## src/rtl/csi2tx_ahb_decmux_if.sv

```systemverilog
// AHB decoder/mux bus bundle: master-side address/control plus flattened slave responses.
// The 'slave' modport is the decoder's view; 'master' is the driver/observer view.
interface csi2tx_ahb_decmux_if #(
  parameter int unsigned NUM_SLV = 3,
  parameter int unsigned ADDR_W  = 32,
  parameter int unsigned DATA_W  = 32
);
  logic [ADDR_W-1:0]         haddr;
  logic [1:0]                htrans;
  logic [NUM_SLV-1:0]        hsel;
  logic [NUM_SLV*DATA_W-1:0] hrdata_s;
  logic [NUM_SLV-1:0]        hreadyout_s;
  logic [NUM_SLV*2-1:0]      hresp_s;
  logic [DATA_W-1:0]         hrdata;
  logic                      hready;
  logic [1:0]                hresp;

  modport master (
    output haddr, htrans, hrdata_s, hreadyout_s, hresp_s,
    input  hsel, hrdata, hready, hresp
  );

  modport slave (
    input  haddr, htrans, hrdata_s, hreadyout_s, hresp_s,
    output hsel, hrdata, hready, hresp
  );
endinterface

```

## src/rtl/csi2tx_ahb_decmux.sv

```systemverilog
// AHB address decoder + response mux with an internal ERROR-returning default slave.
// Optional error logging (err_cnt/err_addr) enabled by CSI2TX_AHB_DECMUX_ERRLOG_EN.
module csi2tx_ahb_decmux #(
  parameter int unsigned NUM_SLV = 3,
  parameter int unsigned ADDR_W  = 32,
  parameter int unsigned DATA_W  = 32,
  parameter logic [NUM_SLV*ADDR_W-1:0] SLV_BASE  = {32'h0001_0000, 32'h0000_3004, 32'h0000_0000},
  parameter logic [NUM_SLV*ADDR_W-1:0] SLV_LIMIT = {32'h0001_FFFF, 32'h0000_6000, 32'h0000_007C}
) (
  input  logic                hclk,
  input  logic                hresetn,
  csi2tx_ahb_decmux_if.slave  bus
`ifdef CSI2TX_AHB_DECMUX_ERRLOG_EN
  ,
  output logic [7:0]          err_cnt,
  output logic [ADDR_W-1:0]   err_addr
`endif
);

  typedef enum logic [1:0] {
    S_IDLE = 2'd0,
    S_ERR1 = 2'd1,
    S_ERR2 = 2'd2
  } state_t;

  state_t               state_q, state_d;
  logic [NUM_SLV:0]     dsel_q, dsel_d;
  logic [NUM_SLV-1:0]   hit;
  logic [NUM_SLV-1:0]   hsel_c;
  logic                 found;
  logic                 def_sel;
  logic                 xfer_req;
  logic                 err_req;
  logic                 def_hreadyout;
  logic [1:0]           def_hresp;
  logic [DATA_W-1:0]    hrdata_c;
  logic                 hready_c;
  logic [1:0]           hresp_c;

  // Lowest-index hit wins; empty regions (base > limit) can never hit.
  always_comb begin
    hit    = '0;
    hsel_c = '0;
    found  = 1'b0;
    for (int unsigned i = 0; i < NUM_SLV; i++) begin
      hit[i] = (bus.haddr >= SLV_BASE[i*ADDR_W +: ADDR_W]) &&
               (bus.haddr <= SLV_LIMIT[i*ADDR_W +: ADDR_W]);
      if (hit[i] && !found) begin
        hsel_c[i] = 1'b1;
        found     = 1'b1;
      end
    end
    def_sel = ~|hit;
  end

  assign bus.hsel = hsel_c;
  assign xfer_req = (bus.htrans == 2'b10) || (bus.htrans == 2'b11);

  // Default slave outputs depend on state only, keeping them out of the err_req path.
  assign def_hreadyout = (state_q != S_ERR1);
  assign def_hresp     = (state_q == S_IDLE) ? 2'b00 : 2'b01;

  always_comb begin
    hrdata_c = '0;
    hready_c = def_hreadyout;
    hresp_c  = def_hresp;
    for (int unsigned i = 0; i < NUM_SLV; i++) begin
      if (dsel_q[i]) begin
        hrdata_c = bus.hrdata_s[i*DATA_W +: DATA_W];
        hready_c = bus.hreadyout_s[i];
        hresp_c  = bus.hresp_s[i*2 +: 2];
      end
    end
  end

  assign bus.hrdata = hrdata_c;
  assign bus.hready = hready_c;
  assign bus.hresp  = hresp_c;

  assign err_req = def_sel & xfer_req & hready_c;

  always_comb begin
    dsel_d = dsel_q;
    if (hready_c) begin
      dsel_d = {def_sel, hsel_c};
    end
  end

  always_comb begin
    state_d = state_q;
    case (state_q)
      S_IDLE:  if (err_req) state_d = S_ERR1;
      S_ERR1:  state_d = S_ERR2;
      S_ERR2:  state_d = err_req ? S_ERR1 : S_IDLE;
      default: state_d = S_IDLE;
    endcase
  end

  always_ff @(posedge hclk or negedge hresetn) begin
    if (!hresetn) begin
      state_q <= S_IDLE;
      dsel_q  <= {1'b1, {NUM_SLV{1'b0}}};
    end else begin
      state_q <= state_d;
      dsel_q  <= dsel_d;
    end
  end

`ifdef CSI2TX_AHB_DECMUX_ERRLOG_EN
  logic              err_go;
  logic [7:0]        err_cnt_q, err_cnt_d;
  logic [ADDR_W-1:0] err_addr_q, err_addr_d;

  // ERR1 holds hready low, so this is exactly the set of transitions into ERR1.
  assign err_go = err_req && (state_q != S_ERR1);

  always_comb begin
    err_cnt_d  = err_cnt_q;
    err_addr_d = err_addr_q;
    if (err_go) begin
      err_addr_d = bus.haddr;
      if (err_cnt_q != 8'hFF) begin
        err_cnt_d = err_cnt_q + 8'd1;
      end
    end
  end

  always_ff @(posedge hclk or negedge hresetn) begin
    if (!hresetn) begin
      err_cnt_q  <= '0;
      err_addr_q <= '0;
    end else begin
      err_cnt_q  <= err_cnt_d;
      err_addr_q <= err_addr_d;
    end
  end

  assign err_cnt  = err_cnt_q;
  assign err_addr = err_addr_q;
`endif

endmodule

```

## src/flat_wrapper.sv

```systemverilog
// flat-port wrapper written by rule: the top's interface ports become plain ports
module csi2tx_ahb_decmux_flat 
#(
  parameter int unsigned NUM_SLV = 3,
  parameter int unsigned ADDR_W  = 32,
  parameter int unsigned DATA_W  = 32,
  parameter logic [NUM_SLV*ADDR_W-1:0] SLV_BASE  = {32'h0001_0000, 32'h0000_3004, 32'h0000_0000},
  parameter logic [NUM_SLV*ADDR_W-1:0] SLV_LIMIT = {32'h0001_FFFF, 32'h0000_6000, 32'h0000_007C}
)
  (hclk, hresetn, bus_haddr, bus_htrans, bus_hrdata_s, bus_hreadyout_s, bus_hresp_s, bus_hsel, bus_hrdata, bus_hready, bus_hresp);
  csi2tx_ahb_decmux_if #(.NUM_SLV(NUM_SLV), .ADDR_W(ADDR_W), .DATA_W(DATA_W)) bus_i ();
  input  logic hclk;
  input  logic hresetn;
  input wire logic [$bits(bus_i.haddr)-1:0] bus_haddr;
  input wire logic [$bits(bus_i.htrans)-1:0] bus_htrans;
  input wire logic [$bits(bus_i.hrdata_s)-1:0] bus_hrdata_s;
  input wire logic [$bits(bus_i.hreadyout_s)-1:0] bus_hreadyout_s;
  input wire logic [$bits(bus_i.hresp_s)-1:0] bus_hresp_s;
  output wire logic [$bits(bus_i.hsel)-1:0] bus_hsel;
  output wire logic [$bits(bus_i.hrdata)-1:0] bus_hrdata;
  output wire logic [$bits(bus_i.hready)-1:0] bus_hready;
  output wire logic [$bits(bus_i.hresp)-1:0] bus_hresp;
  assign bus_i.haddr = bus_haddr;
  assign bus_i.htrans = bus_htrans;
  assign bus_i.hrdata_s = bus_hrdata_s;
  assign bus_i.hreadyout_s = bus_hreadyout_s;
  assign bus_i.hresp_s = bus_hresp_s;
  assign bus_hsel = bus_i.hsel;
  assign bus_hrdata = bus_i.hrdata;
  assign bus_hready = bus_i.hready;
  assign bus_hresp = bus_i.hresp;
  csi2tx_ahb_decmux #(.NUM_SLV(NUM_SLV), .ADDR_W(ADDR_W), .DATA_W(DATA_W), .SLV_BASE(SLV_BASE), .SLV_LIMIT(SLV_LIMIT)) u_core (.hclk(hclk), .hresetn(hresetn), .bus(bus_i));
endmodule
```

## config.mk

```make
export PLATFORM = ihp-sg13g2
export DESIGN_NAME = csi2tx_ahb_decmux_flat
export DESIGN_NICKNAME = d
export VERILOG_FILES = /design/src/rtl/csi2tx_ahb_decmux_if.sv /design/src/rtl/csi2tx_ahb_decmux.sv /design/src/flat_wrapper.sv
export SDC_FILE = /design/constraint.sdc
export NUM_CORES = 1
export LEC_CHECK = 0
export BUFFER_PORTS_ARGS = -buffer_cell sg13g2_buf_2
export CORE_UTILIZATION = 35
export CTS_CLUSTER_DIAMETER = 120
export DETAILED_ROUTE_END_ITERATION = 10
export GPL_ROUTABILITY_DRIVEN = 0
export GPL_TIMING_DRIVEN = 0
export PLACE_DENSITY = 0.83
export SLEW_MARGIN = 0
export SYNTH_ARGS = -nofsm -noshare
export SYNTH_HDL_FRONTEND = slang
export SYNTH_SLANG_ARGS = --single-unit
```

## constraint.sdc

```tcl
create_clock -name hclk -period 1.1 [get_ports hclk]
set_input_delay 0.11 -clock hclk [delete_from_list [all_inputs] [get_ports hclk]]
set_output_delay 0.11 -clock hclk [all_outputs]
set_load 0.05 [all_outputs]
```

======== Word level (Yosys, flattened, before mapping) ========
Index checks and enable logic that the tools add are counted.
storage, ports and cells
  input port bits ......................... 141
  memory bits (writable) .................. 0
  output and inout bits ................... 38
  register bits ........................... 5
  latch bits .............................. 0
  memories ................................ 0
  word-level logic and storage cells ...... 42
  ROM bits ................................ 0
cells by class
  multipliers ............................. 0
  reductions and logical operators ........ 10
  $add $sub $neg .......................... 0
  multiplexer cells ....................... 17
  bitwise operators ....................... 2
  shift operators ......................... 0
  divide/modulo/power cells ............... 0
  eq/ne operators ......................... 6
  magnitude comparators ................... 5
operators by type and width
  operator              number
  $mux 32               3
  $ge 32x14->1 const B  1
  $ge 32x17->1 const B  1
  $le 32x15->1 const B  1
  $le 32x17->1 const B  1
  $le 32x7->1 const B   1
  $mux 1                9
  $mux 2                4
  $eq 2x2->1 const B    3
  $pmux 2 s3            1
  $logic_and 1x1->1     4
  $ne 2x1->1 const B    2
  $logic_not 1->1       3
  $reduce_or 3->1       1
  $and 1x1->1           2
  $eq 2x1->1 const B    1
  $logic_not 2->1       1
  $logic_or 1x1->1      1

======== Longest topological paths before layout ========
Gate-level depths: netlist of the first run.
  depth after elaboration ................. 8
  gate-level depth with buffers ........... 6
  depth with buffers taken out ............ 5

======== Least setup slack after synthesis of the first run ========
No wires, ideal clock.
  path type ............................... reg2reg
  start ................................... register u_core.dsel_q[0]
  end ..................................... register u_core.dsel_q[1]
  setup time .............................. 0.123 ns
  stages on the path, launching flop included .. 7
  path buffers ............................ 1
  clock period less this slack ............ 1.240 ns
  data required time ...................... 0.977 ns
  path slack .............................. -0.140 ns
  arrival ................................. 1.116 ns
  path through ............................ dfrbpq_1 buf_2 nand2_1 o21ai_1 a21oi_1 a21oi_1 mux2_1
between the ends
  longest elaborated chain between the ends .. 3
ends and longest elaborated chain
  what                    RTL line                  RTL
  from (decl)             csi2tx_ahb_decmux.sv:27   logic [NUM_SLV:0] dsel_q, dsel_d;
  from (signal assigned)  csi2tx_ahb_decmux.sv:102  dsel_q <= {1'b1, {NUM_SLV{1'b0}}};
  from (signal assigned)  csi2tx_ahb_decmux.sv:105  dsel_q <= dsel_d;
  $mux 1 (3 in series)    csi2tx_ahb_decmux.sv:68   if (dsel_q[i]) begin
  via bus_hready          flat_wrapper.sv:21        output wire logic [$bits(bus_i.hready)-1:0] bus_hready;
The timed path passes the listed nets, and every way through them passes these cells.
A chain may end at the register's enable or synchronous reset.

======== Worst setup path after layout of the first run ========
  start ................................... register u_core.dsel_q[1]
  end ..................................... output port bus_hrdata[20]
between the ends
  longest elaborated chain between the ends .. 2
ends and longest elaborated chain
  what                   RTL line                 RTL
  $mux 32 (2 in series)  csi2tx_ahb_decmux.sv:68
  to (decl)              flat_wrapper.sv:20       output wire logic [$bits(bus_i.hrdata)-1:0] bus_hrdata;
Every way passes these cells.

==> qor.csv, run 1 <==
metric,value,unit
CTS tree,built,
Tightest Hold Check Type,input port to async pin,
Max-cap violations,0,
WP data arrival,1.16,ns
sw frac,0.452,
drt first pass iters,4,
Multi-input gate area,1740,um2
total power,0.00226,W
Clk network pwr share,0.068,
endpoints failing setup,27,
NetSw,0.00102,W
pwr dens,454,nW/um2
CP Capture Type,output port,
"commonest non-fill, non-tap cell in the layout",buf_2,
Reg area,249,um2
initial antenna violation count,0,
RSZ-0062 raised after global routing,true,
mux contribution to synthesized area,0.0425,
DP Wirelength,8950,um
post-synthesis sequential area ratio,0.115,
xor/xnor share of the synthesized area,0,
clock sinks,5,
GR Util All Layers,0.110,
Mean Syn Cell Area,10.5,um2
Die ar.,12800,um2
final WL,12700,um
Num CTS Buffers,3,
crit-path max FO,8,
Area Overhead vs Synth,133,%
Yosys Warn Count,1,
Hold Slack,0.159,ns
Sum Neg Setup Slack,-1.76,ns
Fmax,789,MHz
H-tree levels,1,
drt drc,0,
Seq cells post-synth,5,
hold buffer count at CTS,0,
Compound-Gate Fraction of Synth Area,0.360,
Worst-path clk slew,0.03,ns
syn_nets,345,
fin worst setup slack,-0.167,ns
height of the chip,113,um
Sequential Power Share,0.145,
Final min period,1.27,ns
Syn Inst Count,204,
DP Cell Count,398,
vias per std cell,5.90,
most frequent cells in the layout,"buf_2, buf_4, o21ai_1, nand2_1, a22oi_1",
status,finished with violations,
largest net degree at the start of global routing,9,
max-fanout violation count,0,
diode count,0,
Simple-Gate Fraction of Synth Area,0.395,
fillcell total,214,
P_int,0.00124,W
Die X,113,um
Critical Path RT,0.99,ns
Worst-Margin Slew,0.164,ns
RR Startpoint,u_core.dsel_q[0],
largest family of logic cells by synthesized area,simple AND/OR/NAND/NOR gates,
clock latency on the worst-skew pair,0.16,ns
Critical Path Start,u_core.dsel_q[1],
Final Hold Viols,0,
logic gate share of total power,0.787,
final worst-path cycle share,1.15,
# nets final,558,
Placement Rows,20,
via count,2456,
port buffer count,177,
Max IR drop VDD,9.73,mV
synth unique cells,24,
cell area after synthesis,2140,um2
initial DRC count,156,
"Slew Viols, Final",0,
fin cells,416,
DP Worst Slack,-0.242,ns
fraction of final layout cells sized beyond drive strength 1,0.553,
Top-Level Pins,179,
vias in the first global route,2197,
global-route wire length before repair,15600,um
gr ovfl total,0,
n_taps,0,
WL per Instance,30.4,um
Worst slew margin,0.935,
critical path class,flip-flop to output port,
total leakage power,127,nW
worst clock skew,0.000181,ns
failing checks,negative setup slack,
buffer levels on the longest clock path,2,
CTS root buffer,buf_4,
Critical Path Start Type,flip-flop,
Starting Density,0.364,
Core ar.,5880,um2
Routed Antenna Nets,0,
power by group through the flow:
stage	registers, W	logic, W	clock network [W]
2_1_floorplan	0.000311	0.000800	0
3_3_place_gp	0.000313	0.00123	0
3_5_place_dp	0.000315	0.00128	0
4_1_cts	0.000327	0.00148	0.000151
5_1_grt	0.000329	0.00187	0.000168
6_report	0.000327	0.00178	0.000155
cells in the mapped netlist (all sizes together):
master,count,area share
o21ai,38,0.16
nand2,35,0.12
a22oi,33,0.17
nor2b,33,0.14
buf,20,0.070
inv,7,0.018
nor3,6,0.029
nor4,6,0.051
dfrbpq,5,0.11
mux2,5,0.042
a21oi,4,0.020
a21o,2,0.012
and4,2,0.014
nand4,2,0.010
and3,1,0.0059
nand2b,1,0.0042
nand3,1,0.0042
or2,1,0.0051
or3,1,0.0059
or4,1,0.0068
cell type report:
class | instances | share of cell area
Timing Repair Buffer | 211 | 0.510
Inverter | 7 | 0.00766
Clock inverter | 1 | 0.00109
Buffer | 17 | 0.0723
Multi-Input combinational cell | 172 | 0.350
Clock buffer | 3 | 0.00876
Sequential cell | 5 | 0.0500
worst max-delay path: stages (launching register included):
cell      delay (ns)
dfrbpq_2        0.20
buf_8           0.08
buf_16          0.08
buf_16          0.07
buf_16          0.07
nor2b_1         0.10
a22oi_1         0.10
o21ai_1         0.12
buf_4           0.16
path summary, 6_finish.rpt:
check | slack (ns) | to | depth (start not counted)
setup / recovery | -0.17 | bus_hrdata[20] | 8
hold / removal | 0.16 | u_core.state_q[1] | 1
setup reg to reg | 0.05 | u_core.dsel_q[1] | 7
hold reg to reg | 0.28 | u_core.state_q[1] | 1
max in group asynchronous | 0.92 | u_core.dsel_q[0] | 1
min in group hclk | 0.19 | u_core.state_q[0] | 3
logic make-up (layout without fill, tap and decap cells):
kind of cell           count (synthesis)  in the layout
DFF                                    5              5
buffers and inverters                 27            239
muxes                                  5              5
and+or+nand+nor                       90             90
AOI/OAI and AO/OA                     77             77
state kept, by name, indices dropped and copies added, names as in the netlist:
register        flops
u_core.dsel_q       3
u_core.state_q      2
per-layer routing:
metal	up-vias	GRT usage	wire length, um
Metal2	1112	0.294	6290
Metal4	2	0	1070
Metal5	-	0	13
Metal3	170	0.163	5280
Metal1	1172	-	-
timing repair:
| action | 4_1_cts | 5_1_grt |
|---|---|---|
| gates resized for setup | 87 | 41 |
| setup buffers | 5 | 12 |
| pin swaps | 15 | 30 |
| setup endpoints to repair | 35 | 37 |
stage by stage:
stage | utilization | cell area [um2]
after floorplan | - | 2160
after global placement | 0.640 | 3760
after detailed placement | 0.661 | 3880
after CTS | 0.759 | 4460
after global routing | 0.846 | 4970
final | 0.846 | 4970
(Power assumes the default switching activity.)
==> run 2: changes to the inputs <==
CTS_CLUSTER_SIZE = 6   (was unset)
SKIP_CTS_REPAIR_TIMING = 1   (was unset)
clock period = 1.21 ns   (was 1.1 ns; I/O delays follow)
==> run 2 against run 1 <==
  * The flow still finishes with violations (negative setup slack)
  * Largest power group unchanged
  * Register-to-register slack improved by 0.21 ns
  * Via count down 11%
  * Worst hold slack improved by 0.018 ns
  * Combinational power fell by 26%
  * First-iteration DRC count shrank 51%
  * Cell count shrank 1.7%
  * Wire length shrank 16%
  * Count of clock-buffer cells in the layout stayed put
  * Non-clock buffer count decreased by 7
  * Critical path depth unchanged
  * Clock skew up 0.0016 ns
  * Global-route usage is 0.75 points lower
==> qor.csv, run 2 (synthesis results as in run 1) <==
metric,value,unit
status,finished with violations,
failing checks,negative setup slack,
Num CTS Buffers,3,
Placement Rows,20,
initial DRC count,76,
height of the chip,113,um
Die X,113,um
crit-path max FO,8,
vias per std cell,5.32,
reg2reg setup slack,0.26,ns
gr ovfl total,0,
RSZ-0062 raised after global routing,true,
port buffer count,177,
Area Overhead vs Synth,107,%
GR Util All Layers,0.103,
Sum Neg Setup Slack,-0.0141,ns
fin area,4420,um2
CTS tree,built,
via count,2177,
endpoints failing setup,1,
Core ar.,5880,um2
buffer levels on the longest clock path,2,
Worst-path clk slew,0.03,ns
Worst-Margin Slew,0.170,ns
H-tree levels,1,
Fmax,817,MHz
worst clock skew,0.00180,ns
largest net degree at the start of global routing,9,
Hold Slack,0.177,ns
initial antenna violation count,0,
# nets final,551,
clock latency on the worst-skew pair,0.16,ns
final WL,10700,um
Max IR drop VDD,5.11,mV
Final Hold Viols,0,
Starting Density,0.364,
RR Startpoint,u_core.dsel_q[0],
CTS root buffer,buf_4,
diode count,0,
DP Wirelength,8870,um
Max-cap violations,0,
WL per Instance,26.1,um
most frequent cells in the layout,"buf_2, o21ai_1, buf_4, nand2_1, a22oi_1",
CP Capture Type,output port,
DP Area,3870,um2
drt first pass iters,4,
critical path class,flip-flop to output port,
Routed Antenna Nets,0,
final worst-path cycle share,1.01,
"Slew Viols, Final",0,
Die ar.,12800,um2
Tightest Hold Check Type,input port to async pin,
Worst slew margin,0.932,
fin worst setup slack,-0.0141,ns
reg2reg end,u_core.dsel_q[0],
Critical Path RT,1.09,ns
"commonest non-fill, non-tap cell in the layout",buf_2,
max reg flops,3,
Top reg by flops,u_core.dsel_q,
global-route wire length before repair,14600,um
top flop regs,"u_core.dsel_q x3, u_core.state_q x2",
fraction of final layout cells sized beyond drive strength 1,0.540,
vias in the first global route,2107,
n_taps,0,
WP data arrival,1.10,ns
Top-Level Pins,179,
total power,0.00175,W
Final min period,1.22,ns
total leakage power,133,nW
clock sinks,5,
drt drc,0,
max-fanout violation count,0,
Critical Path Start Type,flip-flop,
pwr dens,396,nW/um2
reg2reg path depth,6,
[run 2: routing by layer]
metal	up-vias	wire (um)	track usage
Metal2	974	5600	0.248
Metal5	-	0	0
Metal3	53	4920	0.171
Metal4	0	171	0
Metal1	1150	-	-
[run 2: worst max path at each step]
stage / start / endpoint
6_report: u_core.dsel_q[1] / bus_hrdata[16]
2_1_floorplan: bus_haddr[25] / u_core.dsel_q[0]
4_1_cts: u_core.dsel_q[1] / bus_hrdata[24]
5_1_grt: u_core.dsel_q[1] / bus_hrdata[16]
3_3_place_gp: u_core.dsel_q[2] / bus_hrdata[19]
3_5_place_dp: u_core.dsel_q[1] / bus_hrdata[24]
[run 2: report_power, final]
part	total (W)	internal, W	switching [W]
combinational	0.00132	0.000526	0.000792
clock	0.000137	0.0000926	0.0000445
sequential	0.000294	0.000276	0.0000175
total	0.00175	0.000895	0.000854
[run 2: layout make-up]
cell class	count	area [um2]
plain buffers	17	198
flip-flops and latches	5	249
inverters	7	38.1
multi-input cells	172	1730
fillers	296	1460
clock inverters	1	5.44
repair buffers	204	2160
clock buffers	3	43.5
[run 2: critical path, stage by stage, from the launching register on]
cell and delay, ns:
dfrbpq_2 0.20, buf_8 0.08, buf_16 0.07, buf_16 0.07, buf_16 0.07, nor2b_1 0.09
a22oi_1 0.08, o21ai_1 0.12, buf_4 0.15
[run 2: through the flow]
stage / worst slack (ns) / instances / utilization
6_report: -0.0141 / 409 / 0.752
5_1_grt: -0.0898 / 409 / 0.752
4_1_cts: -0.344 / 402 / 0.667
3_5_place_dp: -0.165 / 398 / 0.659
3_3_place_gp: 0.0357 / 381 / 0.638
2_1_floorplan: 0.0276 / 204 / -
==> run 3: changes to the inputs <==
==> constraint.sdc (replaced) <==
create_clock -name hclk -period 1.21 [get_ports hclk]
set_input_delay 0.121 -clock hclk [delete_from_list [all_inputs] [get_ports hclk]]
set_output_delay 0.121 -clock hclk [all_outputs]
set_load 0.01 [all_outputs]
==> run 3 against run 2 <==
  * The flow now finishes without violations
  * Cell count fell by 2.0%
  * Clock skew barely moved
  * Global-route usage rose by 0.11 points
  * Combinational power fell by 32%
  * Utilization fell by 5.5 points
  * Clock power barely moved
  * Via count fell by 0.73%
  * Worst hold slack got worse by 0.0025 ns
  * Wire length fell by 2.6%
  * Critical path type unchanged
==> qor.csv, run 3 (synthesis results as in run 1) <==
metric,value,unit
Worst-Margin Slew,0.245,ns
vias in the first global route,2118,
WL Metal4,318,um
clock latency on the worst-skew pair,0.16,ns
Fmax,869,MHz
Area Overhead vs Synth,91.7,%
CP bufs+invs,5,
Final min period,1.15,ns
drt first pass iters,4,
gr ovfl total,0,
Top reg by flops,u_core.dsel_q,
top flop regs,"u_core.dsel_q x3, u_core.state_q x2",
reg2reg path depth,6,
Multi-input gate area,1720,um2
diode count,0,
global-route wire length before repair,14700,um
worst clock skew,0.00141,ns
fin worst setup slack,0.0594,ns
Final Hold Viols,0,
status,"finished, final reports clean",
buffer levels on the longest clock path,2,
crit path cell chain,buf_8 -> buf_8 -> buf_8 -> buf_8 -> nor2b_2 -> a22oi_1 -> o21ai_1 -> buf_2,
drt drc,0,
Die X,113,um
Critical Path RT,1.09,ns
Routed Antenna Nets,0,
WL per Instance,26.0,um
"Slew Viols, Final",0,
critical path class,flip-flop to output port,
Max IR drop VDD,5.47,mV
fin area,4100,um2
P_int,0.000824,W
sw frac,0.380,
fin cells,401,
Core ar.,5880,um2
height of the chip,113,um
H-tree levels,1,
DP Wirelength,9080,um
CP Capture Type,output port,
crit-path most repeated cell,buf_8,
"Slowest-stage cell, CP",dfrbpq_2,
Critical Path Start,u_core.dsel_q[1],
Placement Rows,20,
final worst-path cycle share,0.951,
via count,2161,
Tightest Hold Check Type,input port to async pin,
fraction of final layout cells sized beyond drive strength 1,0.529,
CTS root buffer,buf_4,
Metal2 WL,5220,um
Worst-path clk slew,0.03,ns
Sequential Power Share,0.222,
"commonest non-fill, non-tap cell in the layout",buf_2,
Critical Path Start Type,flip-flop,
initial DRC count,122,
NetSw,0.000506,W
total power,0.00133,W
reg2reg end,u_core.dsel_q[1],
Metal3 wire length,4870,um
Reg area,249,um2
DP Cell Count,398,
crit-path max FO,8,
final WL,10400,um
Starting Density,0.364,
Clk network pwr share,0.102,
Worst path max stage delay,0.20,ns
max reg flops,3,
RR Startpoint,u_core.dsel_q[0],
cell family with most CP delay,buffers and inverters,
# nets final,543,
fillcell total,335,
Die ar.,12800,um2
Worst slew margin,0.902,
logic gate share of total power,0.676,
Top-Level Pins,179,
Sum Neg Setup Slack,0,ns
n_taps,0,
reg2reg setup slack,0.17,ns
max-fanout violation count,0,
pwr dens,325,nW/um2
Max-cap violations,0,
vias per std cell,5.39,
clock sinks,5,
port buffer count,177,
GR Util All Layers,0.104,
WP data arrival,1.03,ns
DP Worst Slack,-0.122,ns
endpoints failing setup,0,
initial antenna violation count,0,
Num CTS Buffers,3,
largest net degree at the start of global routing,9,
DP Area,3870,um2
total leakage power,142,nW
CTS tree,built,
most frequent cells in the layout,"buf_2, o21ai_1, nand2_1, a22oi_1, nor2b_1",
[run 3: cell count changes in the layout (fill, tap and decap cells not counted), moves of 3 or more]
cell    change
buf_4      -33
buf_2      +26
buf_16      -3
buf_8       +3
[run 3: cell type report]
type,instances,share of cell area
timing repair buffer,195,0.457
multi-input combinational,172,0.419
sequential,5,0.0607
buffer,18,0.0421
clock buffer,3,0.0106
inverter,7,0.00930
clock inverter,1,0.00133
[run 3: worst max path at each step]
stage                                    to  slack [ns]  cells after the start
after floorplan           u_core.state_q[0]        0.23                      5
after CTS                    bus_hrdata[29]       -0.30                      7
final                        bus_hrdata[17]        0.06                      8
after detailed placement     bus_hrdata[29]       -0.12                      7
after global routing         bus_hrdata[31]       -0.01                      6
after global placement       bus_hrdata[29]         0.1                      5
[run 3: through the flow]
stage | utilization | hold slack, ns
floorplan | - | 0.218
global placement | 0.637 | 0.246
detailed placement | 0.658 | 0.252
CTS | 0.666 | 0.174
global route | 0.697 | 0.177
finish | 0.697 | 0.175
[run 3: power by group through the flow]
stage	clock network, W	logic (W)	registers [W]
floorplan	0	0.000387	0.000283
global placement	0	0.000780	0.000284
detailed placement	0	0.000834	0.000286
CTS	0.000136	0.000836	0.000284
global route	0.000144	0.000968	0.000299
finish	0.000135	0.000899	0.000295
[run 3: routing by layer]
| layer | global-route usage | vias to the layer above | share of wire |
|---|---|---|---|
| Metal1 | - | 1135 | - |
| Metal2 | 0.251 | 969 | 0.50 |
| Metal3 | 0.171 | 57 | 0.47 |
| Metal4 | 0.00227 | 0 | 0.031 |
| Metal5 | 0 | - | 0 |
